$ cat config.mk
export PLATFORM = ihp-sg13g2
export DESIGN_NAME = vector_ram_reader_flat
export DESIGN_NICKNAME = d
export VERILOG_FILES = /design/src/rtl/vector_ram_reader_if.sv /design/src/rtl/vector_ram_reader.sv /design/src/flat_wrapper.sv
export SDC_FILE = /design/constraint.sdc
export NUM_CORES = 1
export LEC_CHECK = 0
export BUFFER_PORTS_ARGS = -buffer_cell sg13g2_buf_2
export CAP_MARGIN = 15
export CORE_MARGIN = 20
export CORE_UTILIZATION = 46
export DETAILED_ROUTE_END_ITERATION = 6
export HOLD_SLACK_MARGIN = 0.06
export PLACE_DENSITY_LB_ADDON = 0.05
export SETUP_SLACK_MARGIN = 0.4
export SLEW_MARGIN = 25
export SYNTH_ARGS = -nofsm -noshare
export SYNTH_HDL_FRONTEND = slang
export SYNTH_SLANG_ARGS = --single-unit
$ cat constraint.sdc
create_clock -name clk -period 1.5 [get_ports clk]
set_input_delay 0.075 -clock clk [delete_from_list [all_inputs] [get_ports clk]]
set_output_delay 0.075 -clock clk [all_outputs]
set_load 0.1 [all_outputs]
$ cat src/rtl/vector_ram_reader_if.sv
// vector_ram_if: P-lane request/response bus between a vector RAM initiator
// and slave. One handshake (valid && ready) carries P lane addresses; the
// slave answers in order with rvalid and P lanes of rdata.
interface vector_ram_if #(
  parameter int LENGTH      = 32,
  parameter int DATA_WIDTH  = 32,
  parameter int PARALLELISM = 4
) ();
  localparam int ADDR_WIDTH = $clog2(LENGTH);

  logic                  valid;
  logic                  write;
  logic [ADDR_WIDTH-1:0] addr  [PARALLELISM];
  logic [DATA_WIDTH-1:0] wdata [PARALLELISM];
  logic                  ready;
  logic [DATA_WIDTH-1:0] rdata [PARALLELISM];
  logic                  rvalid;

  modport master (
    output valid, write, addr, wdata,
    input  ready, rdata, rvalid
  );

  modport slave (
    input  valid, write, addr, wdata,
    output ready, rdata, rvalid
  );
endinterface

$ cat src/rtl/vector_ram_reader.sv
// vector_ram_reader: streams `count` consecutive elements starting at
// `base_addr` out of a vector RAM as PARALLELISM-wide beats with per-lane
// keep and a last flag. Requests are credit-limited so that every response
// has a guaranteed FIFO slot; responses are assumed to return in order.
//
// Optional feature macro: VECTOR_RAM_READER_STRIDE_EN adds a `stride` input
// (latched at start); element k then lives at base + k*stride. Without the
// macro the stride is fixed at 1.
//
// state  | meaning
// -------+-----------------------------------------------------------
// IDLE   | waiting for start; burst parameters latched on accept
// ISSUE  | issuing beat requests while credits allow
// DRAIN  | all requests issued; waiting for the last beat to be popped
// DONE   | one-cycle completion pulse, then back to IDLE
module vector_ram_reader #(
  parameter  int NUMBER_OF_RAMS = 2,
  parameter  int LENGTH         = 32,
  parameter  int DATA_WIDTH     = 32,
  parameter  int PARALLELISM    = 4,
  parameter  int FIFO_DEPTH     = 4,
  localparam int ADDR_WIDTH     = $clog2(LENGTH),
  localparam int CNT_WIDTH      = $clog2(LENGTH + 1)
) (
  input  logic                              clk,
  input  logic                              rst_n,
  input  logic                              start,
  input  logic [ADDR_WIDTH-1:0]             base_addr,
  input  logic [CNT_WIDTH-1:0]              count,
`ifdef VECTOR_RAM_READER_STRIDE_EN
  input  logic [ADDR_WIDTH-1:0]             stride,
`endif
  output logic                              busy,
  output logic                              done,
  vector_ram_if.master                      ram,
  output logic                              out_valid,
  input  logic                              out_ready,
  output logic [PARALLELISM*DATA_WIDTH-1:0] out_data,
  output logic [PARALLELISM-1:0]            out_keep,
  output logic                              out_last
);

  // Element indices run up to count + PARALLELISM, so they get headroom.
  localparam int IDX_W   = CNT_WIDTH + $clog2(PARALLELISM) + 1;
  localparam int OCC_W   = $clog2(FIFO_DEPTH + 1);
  localparam int PTR_W   = $clog2(FIFO_DEPTH);
  localparam int BEAT_W  = PARALLELISM * DATA_WIDTH;
  localparam int ENTRY_W = BEAT_W + PARALLELISM + 1;

  // NUMBER_OF_RAMS only travels with the bus; it is sanity-checked here.
  if (NUMBER_OF_RAMS < 1 || FIFO_DEPTH < 2) begin : g_param_check
    $error("vector_ram_reader: NUMBER_OF_RAMS must be >= 1 and FIFO_DEPTH >= 2");
  end

  typedef enum logic [1:0] {
    S_IDLE  = 2'd0,
    S_ISSUE = 2'd1,
    S_DRAIN = 2'd2,
    S_DONE  = 2'd3
  } state_t;

  state_t                state_q, state_d;
  logic [ADDR_WIDTH-1:0] base_q, base_d;
  logic [CNT_WIDTH-1:0]  count_q, count_d;
  logic [IDX_W-1:0]      req_elem_q, req_elem_d;
  logic [IDX_W-1:0]      rsp_elem_q, rsp_elem_d;
  logic [OCC_W-1:0]      outstanding_q, outstanding_d;
  logic [OCC_W-1:0]      fifo_count_q, fifo_count_d;
  logic [PTR_W-1:0]      wr_ptr_q, wr_ptr_d;
  logic [PTR_W-1:0]      rd_ptr_q, rd_ptr_d;
  logic [ENTRY_W-1:0]    mem_q [FIFO_DEPTH];
  logic [ENTRY_W-1:0]    mem_d [FIFO_DEPTH];
  logic [ADDR_WIDTH-1:0] stride_eff;

`ifdef VECTOR_RAM_READER_STRIDE_EN
  logic [ADDR_WIDTH-1:0] stride_q, stride_d;
  assign stride_eff = stride_q;
`else
  assign stride_eff = ADDR_WIDTH'(1);
`endif

  logic                  accept;
  logic                  credit_ok;
  logic                  req_valid;
  logic                  req_fire;
  logic                  req_last;
  logic                  rsp_push;
  logic                  pop;
  logic                  fifo_nempty;
  logic [ENTRY_W-1:0]    head_entry;
  logic                  head_last;
  logic [BEAT_W-1:0]     push_data;
  logic [PARALLELISM-1:0] push_keep;
  logic                  push_last;
  logic [ENTRY_W-1:0]    push_entry;
  logic [ADDR_WIDTH-1:0] lane_addr [PARALLELISM];

  function automatic logic [PTR_W-1:0] ptr_inc(input logic [PTR_W-1:0] p);
    return (p == PTR_W'(FIFO_DEPTH - 1)) ? '0 : p + PTR_W'(1);
  endfunction

  // Handshake qualifiers shared by the FSM and the datapath.
  always_comb begin
    accept      = (state_q == S_IDLE) && start;
    // Slots already promised (queued + in flight) must leave room for one more beat.
    credit_ok   = ({1'b0, fifo_count_q} + {1'b0, outstanding_q}) < (OCC_W + 1)'(FIFO_DEPTH);
    req_valid   = (state_q == S_ISSUE) && credit_ok;
    req_fire    = req_valid && ram.ready;
    req_last    = (req_elem_q + IDX_W'(PARALLELISM)) >= IDX_W'(count_q);
    // A response with nothing in flight (e.g. left over from before a reset) is dropped.
    rsp_push    = ram.rvalid && (outstanding_q != '0);
    fifo_nempty = (fifo_count_q != '0);
    head_entry  = mem_q[rd_ptr_q];
    head_last   = head_entry[ENTRY_W-1];
    pop         = fifo_nempty && out_ready;
  end

  // FSM state register.
  always_ff @(posedge clk or negedge rst_n) begin
    if (!rst_n) begin
      state_q <= S_IDLE;
    end else begin
      state_q <= state_d;
    end
  end

  // FSM next-state logic.
  always_comb begin
    state_d = state_q;
    unique case (state_q)
      S_IDLE: begin
        if (start) begin
          state_d = (count == '0) ? S_DONE : S_ISSUE;
        end
      end
      S_ISSUE: begin
        if (req_fire && req_last) begin
          state_d = S_DRAIN;
        end
      end
      S_DRAIN: begin
        if (pop && head_last) begin
          state_d = S_DONE;
        end
      end
      S_DONE:  state_d = S_IDLE;
      default: state_d = S_IDLE;
    endcase
  end

  // FSM and bus outputs; address and FIFO head are zeroed when not valid.
  always_comb begin
    busy      = (state_q != S_IDLE);
    done      = (state_q == S_DONE);
    ram.valid = req_valid;
    ram.write = 1'b0;
    for (int j = 0; j < PARALLELISM; j++) begin
      ram.addr[j]  = req_valid ? lane_addr[j] : '0;
      ram.wdata[j] = '0;
    end
    out_valid = fifo_nempty;
    out_data  = fifo_nempty ? head_entry[BEAT_W-1:0] : '0;
    out_keep  = fifo_nempty ? head_entry[BEAT_W +: PARALLELISM] : '0;
    out_last  = fifo_nempty ? head_last : 1'b0;
  end

  // Lane addresses for the current request beat; wrap falls out of truncation.
  always_comb begin
    for (int j = 0; j < PARALLELISM; j++) begin
      lane_addr[j] = base_q + ADDR_WIDTH'(req_elem_q + IDX_W'(j)) * stride_eff;
    end
  end

  // Burst parameters and request/response element cursors.
  always_comb begin
    base_d     = base_q;
    count_d    = count_q;
    req_elem_d = req_elem_q;
    rsp_elem_d = rsp_elem_q;
`ifdef VECTOR_RAM_READER_STRIDE_EN
    stride_d   = stride_q;
`endif
    if (accept) begin
      base_d     = base_addr;
      count_d    = count;
      req_elem_d = '0;
      rsp_elem_d = '0;
`ifdef VECTOR_RAM_READER_STRIDE_EN
      stride_d   = stride;
`endif
    end else begin
      if (req_fire) begin
        req_elem_d = req_elem_q + IDX_W'(PARALLELISM);
      end
      if (rsp_push) begin
        rsp_elem_d = rsp_elem_q + IDX_W'(PARALLELISM);
      end
    end
  end

  // In-flight request counter; a simultaneous issue and return cancel out.
  always_comb begin
    outstanding_d = outstanding_q;
    if (req_fire && !rsp_push) begin
      outstanding_d = outstanding_q + OCC_W'(1);
    end else if (!req_fire && rsp_push) begin
      outstanding_d = outstanding_q - OCC_W'(1);
    end
  end

  // Response beat: keep/last come from the response-side element cursor.
  always_comb begin
    push_data = '0;
    push_keep = '0;
    for (int j = 0; j < PARALLELISM; j++) begin
      push_data[j*DATA_WIDTH +: DATA_WIDTH] = ram.rdata[j];
      push_keep[j] = (rsp_elem_q + IDX_W'(j)) < IDX_W'(count_q);
    end
    push_last  = (rsp_elem_q + IDX_W'(PARALLELISM)) >= IDX_W'(count_q);
    push_entry = {push_last, push_keep, push_data};
  end

  // Output FIFO: occupancy counter decides full/empty; credits prevent overflow.
  always_comb begin
    mem_d        = mem_q;
    wr_ptr_d     = wr_ptr_q;
    rd_ptr_d     = rd_ptr_q;
    fifo_count_d = fifo_count_q;
    if (rsp_push) begin
      mem_d[wr_ptr_q] = push_entry;
      wr_ptr_d        = ptr_inc(wr_ptr_q);
    end
    if (pop) begin
      rd_ptr_d = ptr_inc(rd_ptr_q);
    end
    unique case ({rsp_push, pop})
      2'b10:   fifo_count_d = fifo_count_q + OCC_W'(1);
      2'b01:   fifo_count_d = fifo_count_q - OCC_W'(1);
      default: fifo_count_d = fifo_count_q;
    endcase
  end

  // Datapath registers; reset clears credits and the FIFO mid-burst too.
  always_ff @(posedge clk or negedge rst_n) begin
    if (!rst_n) begin
      base_q        <= '0;
      count_q       <= '0;
      req_elem_q    <= '0;
      rsp_elem_q    <= '0;
      outstanding_q <= '0;
      fifo_count_q  <= '0;
      wr_ptr_q      <= '0;
      rd_ptr_q      <= '0;
      for (int i = 0; i < FIFO_DEPTH; i++) begin
        mem_q[i] <= '0;
      end
`ifdef VECTOR_RAM_READER_STRIDE_EN
      stride_q      <= '0;
`endif
    end else begin
      base_q        <= base_d;
      count_q       <= count_d;
      req_elem_q    <= req_elem_d;
      rsp_elem_q    <= rsp_elem_d;
      outstanding_q <= outstanding_d;
      fifo_count_q  <= fifo_count_d;
      wr_ptr_q      <= wr_ptr_d;
      rd_ptr_q      <= rd_ptr_d;
      for (int i = 0; i < FIFO_DEPTH; i++) begin
        mem_q[i] <= mem_d[i];
      end
`ifdef VECTOR_RAM_READER_STRIDE_EN
      stride_q      <= stride_d;
`endif
    end
  end

endmodule

$ cat src/flat_wrapper.sv
// flat-port wrapper written by rule: the top's interface ports become plain ports
module vector_ram_reader_flat 
#(
  parameter  int NUMBER_OF_RAMS = 2,
  parameter  int LENGTH         = 32,
  parameter  int DATA_WIDTH     = 32,
  parameter  int PARALLELISM    = 4,
  parameter  int FIFO_DEPTH     = 4,
  localparam int ADDR_WIDTH     = $clog2(LENGTH),
  localparam int CNT_WIDTH      = $clog2(LENGTH + 1)
)
  (clk, rst_n, start, base_addr, count, busy, done, out_valid, out_ready, out_data, out_keep, out_last, ram_valid, ram_write, ram_addr, ram_wdata, ram_ready, ram_rdata, ram_rvalid);
  vector_ram_if #(.LENGTH(LENGTH), .DATA_WIDTH(DATA_WIDTH), .PARALLELISM(PARALLELISM)) ram_i ();
  input  logic clk;
  input  logic rst_n;
  input  logic start;
  input  logic [ADDR_WIDTH-1:0] base_addr;
  input  logic [CNT_WIDTH-1:0] count;
  output logic busy;
  output logic done;
  output logic out_valid;
  input  logic out_ready;
  output logic [PARALLELISM*DATA_WIDTH-1:0] out_data;
  output logic [PARALLELISM-1:0] out_keep;
  output logic out_last;
  output wire logic [$bits(ram_i.valid)-1:0] ram_valid;
  output wire logic [$bits(ram_i.write)-1:0] ram_write;
  output wire logic [$bits(ram_i.addr)-1:0] ram_addr;
  output wire logic [$bits(ram_i.wdata)-1:0] ram_wdata;
  input wire logic [$bits(ram_i.ready)-1:0] ram_ready;
  input wire logic [$bits(ram_i.rdata)-1:0] ram_rdata;
  input wire logic [$bits(ram_i.rvalid)-1:0] ram_rvalid;
  assign ram_valid = ram_i.valid;
  assign ram_write = ram_i.write;
  assign ram_addr = {>>{ram_i.addr}};
  assign ram_wdata = {>>{ram_i.wdata}};
  assign ram_i.ready = ram_ready;
  assign ram_i.rdata = {>>{ram_rdata}};
  assign ram_i.rvalid = ram_rvalid;
  vector_ram_reader #(.NUMBER_OF_RAMS(NUMBER_OF_RAMS), .LENGTH(LENGTH), .DATA_WIDTH(DATA_WIDTH), .PARALLELISM(PARALLELISM), .FIFO_DEPTH(FIFO_DEPTH)) u_core (.clk(clk), .rst_n(rst_n), .start(start), .base_addr(base_addr), .count(count), .busy(busy), .done(done), .ram(ram_i), .out_valid(out_valid), .out_ready(out_ready), .out_data(out_data), .out_keep(out_keep), .out_last(out_last));
endmodule
==> summary.txt, run 1 <==
Yosys
  – Simple-gate portion of the synthesized area: 0.0503
  – Synth Cell Area: approximately 0.050 mm^2
  – Fraction of the mapped netlist area in compound gates: 0.0172
  – Multiplexer area fraction after synthesis: 0.294
  – Largest family of logic cells by synthesized area: multiplexers
  – Synth cell types: 36
  – FF+latch count, synth: 569
  – Synthesized instance count: ~1.9k
  – Avg Inst Size Synth: ~26 um^2
  – Synthesis Warnings: 1
  – Sequential-to-total area share from yosys stat: 0.563
  – Area share of xor/xnor cells in the synthesized design: 0.00879

Clock tree
  – H-tree depth: 4
  – CTS root buffer: buf_16
  – CTS tree: done
  – Clock buffer depth: 3
  – CTS clk-pin slew, worst paths: about 20 ps
  – CTS sink cnt: roughly 570
  – TritonCTS Buffers: a little under 90
  – Clock latency on the worst-skew pair: approximately 340 ps

Critical path
  – Reg2Reg Depth: 7
  – CP endpoint kind: primary output
  – Max stage delay on crit path: between 200 and 300 ps
  – Worst Setup Start Kind: flip-flop
  – Crit path required time: 1420 ps
  – R2R Path End: u_core.mem_q[314]$_DFFE_PN0P_
  – Critical path's slowest cell: mux4_1
  – Setup Crit Path Kind: reg -> out
  – Reg2reg start: u_core.outstanding_q[0]$_DFFE_PN0P_
  – Most used cell, CP: buf_8
  – Critical-path maximum fanout: 8
  – WP data arrival: 1360 ps
  – R2r setup slk: between 200 and 250 ps
  – CP cell instances: buf_8, buf_8, buf_8, mux4_1, and2_2, buf_16

Power and ir drop
  – Internal: 69.5 mW
  – Combinational power share: 0.531
  – Psw: between 30 and 40 mW
  – Static Leak: approximately 3200 nW
  – Reg power frac: 0.330
  – Clk pwr share: 0.139
  – PwrDens: between 1000 and 1500 mW/mm^2
  – Switch share: 0.317
  – VDD IR max: between 20000 and 30000 uV

Timing
  – Clk_skew: 7.68 ps
  – Setup TNS: 0 ps
  – Crit path time final: between 1000 and 1500 ps
  – Worst slew margin: 0.866
  – Setup Viol. Count Final: 0
  – Final hold vios: 0
  – Max Transition Viols Final: 0
  – Tightest Pin Transition: between 300 and 400 ps
  – Pins over their fanout limit: 1
  – Unrepaired setup endpoints after global routing: true
  – Period utilization: 0.958
  – Fmax: 696 MHz
  – Hold slack: 117 ps

Outcome
  – Failing checks: max-fanout violations
  – Status: finished with violations

Min path
  – Worst hold start: ram_ready
  – Min-Delay Endpoint: u_core.req_elem_q[5]$_DFFE_PN0P_
  – Worst Hold Class: in -> reg
  – Hold path depth: 4

Drt
  – Drc violations: 0
  – DRT antenna net count: 0
  – Vias per cell: 6.24
  – Final WL: 100000 um
  – Iteration-0 DRC Markers: roughly 600
  – Vias: between 15k and 20k
  – Wire per inst: between 30 and 40 um
  – Drt first pass iters: 6

Placement
  – Number of port buffers: roughly 300
  – Gpl congestion: 0.576
  – Dpl cell area: 0.0588 mm^2
  – Placed Cells: 2394
  – DP HPWL: ~75000 um

GRT
  – Antenna violations before repair: 0
  – GRT Total Usage: 0.0942
  – Vias in the first global route: approximately 20k
  – Total gr overflow: 0
  – Global-route wire length before repair: ~150000 um
  – Largest net degree at the start of global routing: 17

Cells and area
  – Fraction of layout cells with a size suffix above 1: 0.303
  – Area grow syn2layout: 40.1%
  – Diode count: 0
  – Non-Filler Instances: between 2k and 3k
  – Post-route cell area: ~0.07 mm^2
  – Final Net Count: between 2k and 3k
  – Most frequent cells in the layout: 554 x dfrbpq_1, 521 x mux2_1, 301 x buf_16
  – Commonest non-fill, non-tap cell in the layout: dfrbpq_1

Floorplanning
  – Core footprint: around 0.11 mm^2
  – # IOs: 431
  – Initial Utilization: 0.465
  – Well tap count: 0
  – Horiz. Die Dim: between 300 and 400 um
  – DIE AREA: roughly 0.14 mm^2
  – Row count: 86
  – Chip Height: approximately 370 um

Run
  – Max cap viols: 0
flip-flops by register name (all words and copies together) (netlist names):
name and flops:
u_core.outstanding_q 3, u_core.fifo_count_q 3, u_core.rd_ptr_q 2, u_core.state_q 2, u_core.req_elem_q 7, u_core.base_q 5
u_core.mem_q 532, u_core.wr_ptr_q 2, u_core.count_q 6, u_core.rsp_elem_q 7
power by group through the flow:
stage	clock network, mW	registers [mW]	logic, mW
after floorplan	0	32.6	31.1
after global placement	0	33.6	49.1
after detailed placement	0	33.8	49.2
after CTS	14.2	33.6	52.9
after global routing	14.8	34.2	56.2
final	14.1	33.6	54.0
layout make-up:
type	instances	area (um^2)
Fill cell	4510	37200
Sequential cell	569	27900
Multi-Input combinational cell	1057	18700
Timing Repair Buffer	849	17300
Clock buffer	98	4450
Tie cell	129	936
Inverter	15	111
Clock inverter	1	5.44
cells by family (layout without fill, tap and decap cells):
logic type / count (synthesis) / after routing
muxes: 656 / 656
DFF: 569 / 569
buffers and inverters: 311 / 963
and+or+nand+nor: 282 / 282
AOI/OAI and AO/OA: 89 / 89
xor gates and xnor gates: 30 / 30
other: 1 / 129
synth_stat cells:
cell        n  area (um^2)
or2_1       5         45.4
nand2b_1   10         90.7
nand3_1    13          118
nor3_1      5         45.4
tielo       1         7.26
buf_8      50         1180
buf_4      22          319
mux4_1    133         5070
inv_1      14         76.2
nor4_1      5         54.4
a21oi_1    19          172
xnor2_1    18          261
nor4_2      1         21.8
mux2_1    521         9450
nand2_2     1         10.9
and2_1    138         1250
nor3_2      1         16.3
buf_16      1         45.4
or3_1       1         12.7
nor2_2      1         10.9
mux2_2      2         39.9
o21ai_1    59          535
buf_2      47          426
inv_2       1         7.26
nand2_1    39          283
nand4_1     4         43.5
dfrbpq_1  569        27900
a22oi_1     2         21.7
nand3b_1    5         63.5
and3_1      4         50.8
xor2_1     12          174
nor2b_1     9         81.6
buf_1     176         1280
a21o_1      5         63.5
nor2_1     40          290
a221oi_1    4         58.1
metal layers:
metal   track usage  part of all wire  wire length, um
Metal3        0.158              0.45            45400
Metal2        0.225              0.54            53900
Metal5            0                 0                0
Metal4     0.000496            0.0079              788
metrics by stage:
| stage | total power [mW] | setup WS, ps | utilization |
|---|---|---|---|
| after floorplan | 63.7 | 156 | - |
| after global placement | 82.7 | 99.3 | 0.551 |
| after detailed placement | 83.0 | 61.3 | 0.551 |
| after CTS | 101 | -16.2 | 0.638 |
| after global routing | 105 | -65.0 | 0.651 |
| final | 102 | 63.3 | 0.651 |
worst max-delay path by stage:
stage,to,slack [ps],from,depth (start not counted)
2_1_floorplan,ram_addr[10],160,u_core.fifo_count_q[0]$_DFFE_PN0P_,8
3_3_place_gp,u_core.mem_q[76]$_DFFE_PN0P_,100,u_core.outstanding_q[0]$_DFFE_PN0P_,6
3_5_place_dp,u_core.mem_q[92]$_DFFE_PN0P_,60,u_core.outstanding_q[0]$_DFFE_PN0P_,7
4_1_cts,out_data[5],-20,u_core.rd_ptr_q[0]$_DFFE_PN0P_,6
5_1_grt,out_data[50],-70,u_core.rd_ptr_q[0]$_DFFE_PN0P_,7
6_report,out_data[5],60,u_core.rd_ptr_q[0]$_DFFE_PN0P_,6
critical path: cells and delay by family (launching register included):
family / cells / cell delay [ps]
mux: 1 / 250
simple gates: 1 / 130
flops: 1 / 230
buf+inv: 4 / 420
what timing repair did:
action	4_1_cts	5_1_grt
setup buffers	50	31
endpoints found under the hold margin	530	0
endpoints found under the setup margin	701	713
resized for setup	248	118
hold buffers	144	0
pin swaps	38	45
Note: power is estimated with default switching activity, not from simulation.
==> run 2, diff against run 1 <==
--- a/config.mk
+++ b/config.mk
@@ -7,12 +7,12 @@
 export LEC_CHECK = 0
 export BUFFER_PORTS_ARGS = -buffer_cell sg13g2_buf_2
 export CAP_MARGIN = 15
+export CORE_ASPECT_RATIO = 1.5
 export CORE_MARGIN = 20
 export CORE_UTILIZATION = 46
 export DETAILED_ROUTE_END_ITERATION = 6
 export HOLD_SLACK_MARGIN = 0.06
 export PLACE_DENSITY_LB_ADDON = 0.05
-export SETUP_SLACK_MARGIN = 0.4
 export SLEW_MARGIN = 25
 export SYNTH_ARGS = -nofsm -noshare
 export SYNTH_HDL_FRONTEND = slang
==> run 2 against run 1 <==
The run still ends with max-fanout violations unresolved. Highest routed layer unchanged. Sequential power is essentially flat. Clock-buffer cell count is the same. Die area grew 0.40%. Combinational power shrank 6.1%. Critical path type unchanged.
==> summary.txt, run 2 (synthesized netlist as in run 1, its figures left out) <==
Placement
  – Gpl congestion: 0.566
  – Number of port buffers: about 300
  – Placed Cells: roughly 2.4k
  – DP HPWL: 76000 um

Cells and area
  – Largest registers: u_core.mem_q (532), u_core.req_elem_q (7), u_core.rsp_elem_q (7)
  – Fraction of layout cells with a size suffix above 1: 0.273
  – Final Net Count: roughly 2.8k
  – # fillers: around 4.6k
  – Largest register FFs: about 530
  – Non-Filler Instances: around 2.7k
  – Most frequent cells in the layout: 559 x dfrbpq_1, 521 x mux2_1, 246 x buf_16
  – Area grow syn2layout: 34.9%
  – Utilization after layout: 0.630
  – Commonest non-fill, non-tap cell in the layout: dfrbpq_1
  – Most flop-heavy register: u_core.mem_q
  – Diode count: 0

Critical path
  – Worst Setup Start Kind: flip-flop
  – CP cell instances: buf_8, buf_2, mux4_1, and2_2, buf_16
  – WP data arrival: approximately 1400 ps
  – CP endpoint kind: primary output
  – Max stage delay on crit path: roughly 300 ps
  – Setup Crit Path Kind: reg -> out
  – Crit path required time: between 1000 and 1500 ps
  – Critical path's slowest cell: mux4_1
  – Critical-path maximum fanout: 8

Drt
  – Final WL: ~100000 um
  – Wire per inst: 37.6 um
  – Vias: 16.7k
  – Wire length on Metal2: roughly 51000 um
  – DRT antenna net count: 0
  – Iteration-0 DRC Markers: around 550
  – Vias per cell: about 6.3
  – Metal3 WL: 48100 um
  – DR WL Metal4: 616 um
  – Drc violations: 0
  – Highest routing layer actually used: Metal4
  – Drt first pass iters: 4

Timing
  – Hold slack: roughly 200 ps
  – Worst slew margin: 0.863
  – Crit path time final: ~1400 ps
  – Tightest Pin Transition: approximately 340 ps
  – Setup TNS: 0 ps
  – Period utilization: 0.952
  – Setup Viol. Count Final: 0
  – Clk_skew: 11.6 ps
  – Fmax: approximately 700 MHz
  – Unrepaired setup endpoints after global routing: true
  – Final hold vios: 0
  – Pins over their fanout limit: 1
  – Max Transition Viols Final: 0

GRT
  – Global-route wire length before repair: about 150000 um
  – Total gr overflow: 0
  – Vias in the first global route: around 19k
  – Largest net degree at the start of global routing: 17
  – GRT Total Usage: 0.0938
  – Antenna violations before repair: 0

Clock tree
  – CTS tree: done
  – TritonCTS Buffers: 89
  – Clock latency on the worst-skew pair: 330 ps
  – CTS clk-pin slew, worst paths: 20 ps
  – Clock buffer depth: 3
  – H-tree depth: 4
  – CTS sink cnt: 569
  – CTS root buffer: buf_16

Power and ir drop
  – VDD IR max: 22900 uV
  – PwrDens: roughly 1500 mW/mm^2
  – Total Power: ~100 mW
  – Static Leak: roughly 3200 nW

Floorplanning
  – Row count: between 100 and 150
  – Horiz. Die Dim: just over 300 um
  – Well tap count: 0
  – Core footprint: about 0.11 mm^2
  – DIE AREA: 0.136 mm^2
  – Chip Height: about 440 um
  – # IOs: about 430
  – Initial Utilization: 0.467

Outcome
  – Failing checks: max-fanout violations
  – Status: finished with violations

Min path
  – Worst Hold Class: in -> async

Run
  – Max cap viols: 0
## run 2: cell count changes in the layout (fill, tap and decap cells not counted), moves of 3 or more
| cell | delta |
|---|---|
| buf_16 | -55 |
| and2_1 | +48 |
| and2_2 | -48 |
| buf_1 | -30 |
| buf_4 | +17 |
| buf_2 | +15 |
| dfrbpq_1 | +5 |
| dfrbpq_2 | -5 |
| a21oi_1 | +4 |
| a21oi_2 | -4 |
| nor2_1 | +4 |
| nor2_2 | -4 |
| inv_1 | +3 |
## run 2: final cells by class
class	count	area, um^2	share of cell area
clock buffers	98	4450	0.0665
multi-input cells	1057	18600	0.278
tie cells	129	936	0.0140
inverters	15	87.1	0.00130
clock inverters	1	5.44	0.0000814
flip-flops and latches	569	27900	0.417
repair buffers	793	14900	0.223
## run 2: per-layer routing
layer | vias to the layer above | track usage
Metal1 | 8694 | -
Metal2 | 7902 | 0.216
Metal3 | 88 | 0.163
Metal4 | 0 | 0.00114
Metal5 | - | 0
## run 2: worst paths after layout
check	startpoint	end	slack (ps)	cells past startpoint
max	u_core.rd_ptr_q[0]$_DFFE_PN0P_	out_data[117]	70	5
min	rst_n	u_core.mem_q[22]$_DFFE_PN0P_	200	2
max reg2reg	u_core.outstanding_q[1]$_DFFE_PN0P_	u_core.mem_q[256]$_DFFE_PN0P_	140	7
min reg2reg	u_core.mem_q[128]$_DFFE_PN0P_	u_core.mem_q[128]$_DFFE_PN0P_	290	2
max in group asynchronous	rst_n	u_core.mem_q[137]$_DFFE_PN0P_	830	5
min in group clk	u_core.mem_q[128]$_DFFE_PN0P_	u_core.mem_q[128]$_DFFE_PN0P_	290	2
## run 2: critical path: cells and delay by family, from the launching register on
family                 cells  cell delay (ps)
flip-flops                 1              240
AND/OR/NAND/NOR            1              140
multiplexers               1              300
buffers and inverters      3              350
## run 2: metrics by stage
| stage | instance area [um^2] | worst slack, ps |
|---|---|---|
| 3_5_place_dp | 58500 | 4.98 |
| 2_1_floorplan | 50500 | -109 |
| 3_3_place_gp | 58500 | 21.5 |
| 6_report | 66800 | 71.5 |
| 4_1_cts | 66100 | -50.3 |
| 5_1_grt | 66800 | -63.6 |
## run 2: repair_timing
| item | in CTS | in global routing |
|---|---|---|
| resized for setup | 152 | 115 |
| setup endpoints to repair | 153 | 145 |
| hold buffers | 143 | 0 |
| pin swaps | 8 | 24 |
| setup buffers | 7 | 12 |
| endpoints found under the hold margin | 534 | 0 |
## run 2: power breakdown
part / internal (mW) / switching (mW)
Clock: 9.48 / 4.63
Sequential: 30.9 / 2.73
Combinational: 26.3 / 24.3
Total: 66.8 / 31.7
==> run 3, diff against run 2 <==
==> constraint.sdc (replaced) <==
create_clock -name clk -period 1.2 [get_ports clk]
set_input_delay 0.12 -clock clk [delete_from_list [all_inputs] [get_ports clk]]
set_output_delay 0.12 -clock clk [all_outputs]
set_load 0.1 [all_outputs]
==> run 3 against run 2 <==
The run ends with max-fanout violations, negative setup slack unresolved. Worst hold slack got worse by 14 ps. First-iteration DRC count increased by 9.1%. Sequential share of layout area is 3.9 points lower. Sequential power is 25% higher. Clock-buffer cell count did not move. Final cell count increased by 5.5%. Global-route usage increased by 0.20 points. Die area stayed put. Critical path depth grew 1. Clock power is 26% higher. Utilization grew 6.6 points. Power up 34%.
==> summary.txt, run 3 (synthesized netlist as in run 1, its figures left out) <==
Floorplanning
  – Row count: ~110
  – Horiz. Die Dim: slightly above 300 um
  – Chip Height: ~440 um
  – Initial Utilization: 0.467
  – Core footprint: 0.106 mm^2
  – DIE AREA: between 0.1 and 0.15 mm^2
  – # IOs: approximately 430
  – Well tap count: 0

Drt
  – Final WL: a little over 100000 um
  – Wire per inst: roughly 37 um
  – Drt first pass iters: 4
  – Vias: around 17k
  – DRT antenna net count: 0
  – Vias per cell: 6.13
  – Wire length on Metal2: 56000 um
  – DR WL Metal4: roughly 420 um
  – Iteration-0 DRC Markers: 602
  – Drc violations: 0
  – Metal3 WL: ~47000 um

Critical path
  – Cell class contributing the biggest share of worst-path delay: buffers and inverters
  – Critical path's slowest cell: mux4_1
  – Reg2Reg Depth: 10
  – Crit path required time: about 1100 ps
  – Max stage delay on crit path: roughly 260 ps
  – R2R Path End: u_core.mem_q[363]$_DFFE_PN0P_
  – CP cell instances: buf_16, buf_16, buf_16, mux4_1, and2_2, buf_16
  – R2r setup slk: -120 ps
  – Critical-path maximum fanout: 8
  – WP data arrival: around 1300 ps
  – Worst Setup Start Kind: flip-flop
  – CP endpoint kind: primary output
  – Most used cell, CP: buf_16
  – Setup Crit Path Kind: reg -> out
  – Buf+Inv Stages, Crit Path: 4
  – Reg2reg start: u_core.outstanding_q[0]$_DFFE_PN0P_

Cells and area
  – Most flop-heavy register: u_core.mem_q
  – Fraction of layout cells with a size suffix above 1: 0.319
  – Register area: roughly 0.028 mm^2
  – Final Net Count: about 3k
  – Area grow syn2layout: 48.9%
  – Utilization after layout: 0.695
  – Commonest non-fill, non-tap cell in the layout: dfrbpq_1
  – Diode count: 0
  – Largest registers: u_core.mem_q (532), u_core.req_elem_q (7), u_core.rsp_elem_q (7)
  – Most frequent cells in the layout: 558 x dfrbpq_1, 521 x mux2_1, 407 x buf_16
  – Post-route cell area: ~0.074 mm^2
  – Largest register FFs: 532
  – Multi-input combinational cell area: ~0.019 mm^2
  – # fillers: just over 4k

Placement
  – Dpl cell area: a little over 0.06 mm^2
  – DP HPWL: a little under 80000 um
  – Gpl congestion: roughly 0.57
  – Number of port buffers: between 300 and 400

Min path
  – Worst Hold Class: in -> async

Clock tree
  – CTS sink cnt: 569
  – H-tree depth: 4
  – CTS tree: done
  – TritonCTS Buffers: between 80 and 90
  – Clock latency on the worst-skew pair: roughly 330 ps
  – Clock buffer depth: 3
  – CTS root buffer: buf_16
  – CTS clk-pin slew, worst paths: approximately 30 ps

Power and ir drop
  – Total Power: 132 mW
  – Static Leak: approximately 3000 nW
  – VDD IR max: 23600 uV
  – PwrDens: approximately 1800 mW/mm^2

GRT
  – Global-route wire length before repair: approximately 150000 um
  – Antenna violations before repair: 0
  – Largest net degree at the start of global routing: 17
  – GRT Total Usage: 0.0958
  – Total gr overflow: 0
  – Vias in the first global route: 19.5k

Timing
  – Period utilization: 1.21
  – Tightest Pin Transition: ~270 ps
  – Final hold vios: 0
  – Clk_skew: 15.1 ps
  – Crit path time final: around 1500 ps
  – Max Transition Viols Final: 0
  – Worst slew margin: 0.892
  – Unrepaired setup endpoints after global routing: true
  – Hold slack: 186 ps
  – Setup TNS: -53780 ps
  – Setup Viol. Count Final: 660
  – Fmax: slightly below 700 MHz
  – Final worst setup slack: -256 ps
  – Pins over their fanout limit: 1

Run
  – Max cap viols: 0

Outcome
  – Status: finished with violations
  – Failing checks: max-fanout violations, negative setup slack
[run 3: through the flow]
| step | std cells | setup WS, ps |
|---|---|---|
| 2_1_floorplan | 2066 | -200 |
| 3_3_place_gp | 2447 | -109 |
| 3_5_place_dp | 2452 | -97.4 |
| 4_1_cts | 2717 | -345 |
| 5_1_grt | 2808 | -415 |
| 6_report | 2808 | -256 |
[run 3: metal layers]
layer / share of wire / vias to the layer above / GRT usage
Metal1: - / 9020 / -
Metal2: 0.54 / 8123 / 0.229
Metal3: 0.46 / 76 / 0.160
Metal4: 0.0040 / 0 / 0
Metal5: 0 / - / 0
[run 3: power breakdown]
group          total (mW)  switching (mW)  internal [mW]
logic                72.4            31.9           40.4
clock network        17.7            5.82           11.8
registers            42.0            3.37           38.7
[run 3: cell type report]
class | instances | area share
clock inverter | 1 | 0.0000738
inverter | 15 | 0.00135
timing repair buffer | 939 | 0.294
multi-input combinational | 1057 | 0.254
tie | 129 | 0.0127
clock buffer | 98 | 0.0602
sequential | 569 | 0.378
[run 3: worst max-delay path by stage]
stage | cells past startpoint | slack [ps] | to | startpoint
5_1_grt | 8 | -420 | ram_addr[1] | u_core.outstanding_q[0]$_DFFE_PN0P_
4_1_cts | 8 | -350 | ram_addr[1] | u_core.outstanding_q[0]$_DFFE_PN0P_
6_report | 6 | -260 | out_data[14] | u_core.rd_ptr_q[0]$_DFFE_PN0P_
2_1_floorplan | 8 | -200 | ram_addr[10] | u_core.fifo_count_q[0]$_DFFE_PN0P_
3_3_place_gp | 8 | -110 | u_core.mem_q[230]$_DFFE_PN0P_ | u_core.outstanding_q[1]$_DFFE_PN0P_
3_5_place_dp | 7 | -100 | u_core.mem_q[391]$_DFFE_PN0P_ | u_core.outstanding_q[0]$_DFFE_PN0P_
[run 3: worst reg2reg max path: stages, from the launching register on]
cell and delay, ps:
dfrbpq_2 180, buf_1 60, buf_2 70, nor3_2 130
nor2b_2 70, nand3b_1 60, buf_4 120, buf_16 90
buf_1 90, buf_4 150, mux2_1 180
[run 3: timing repair]
action                     4_1_cts  5_1_grt
pin swaps                       37       90
resized for setup              125      254
hold endpoints to repair       532        0
setup endpoints to repair      560      707
setup buffers                   24       95
hold buffers                   142        0
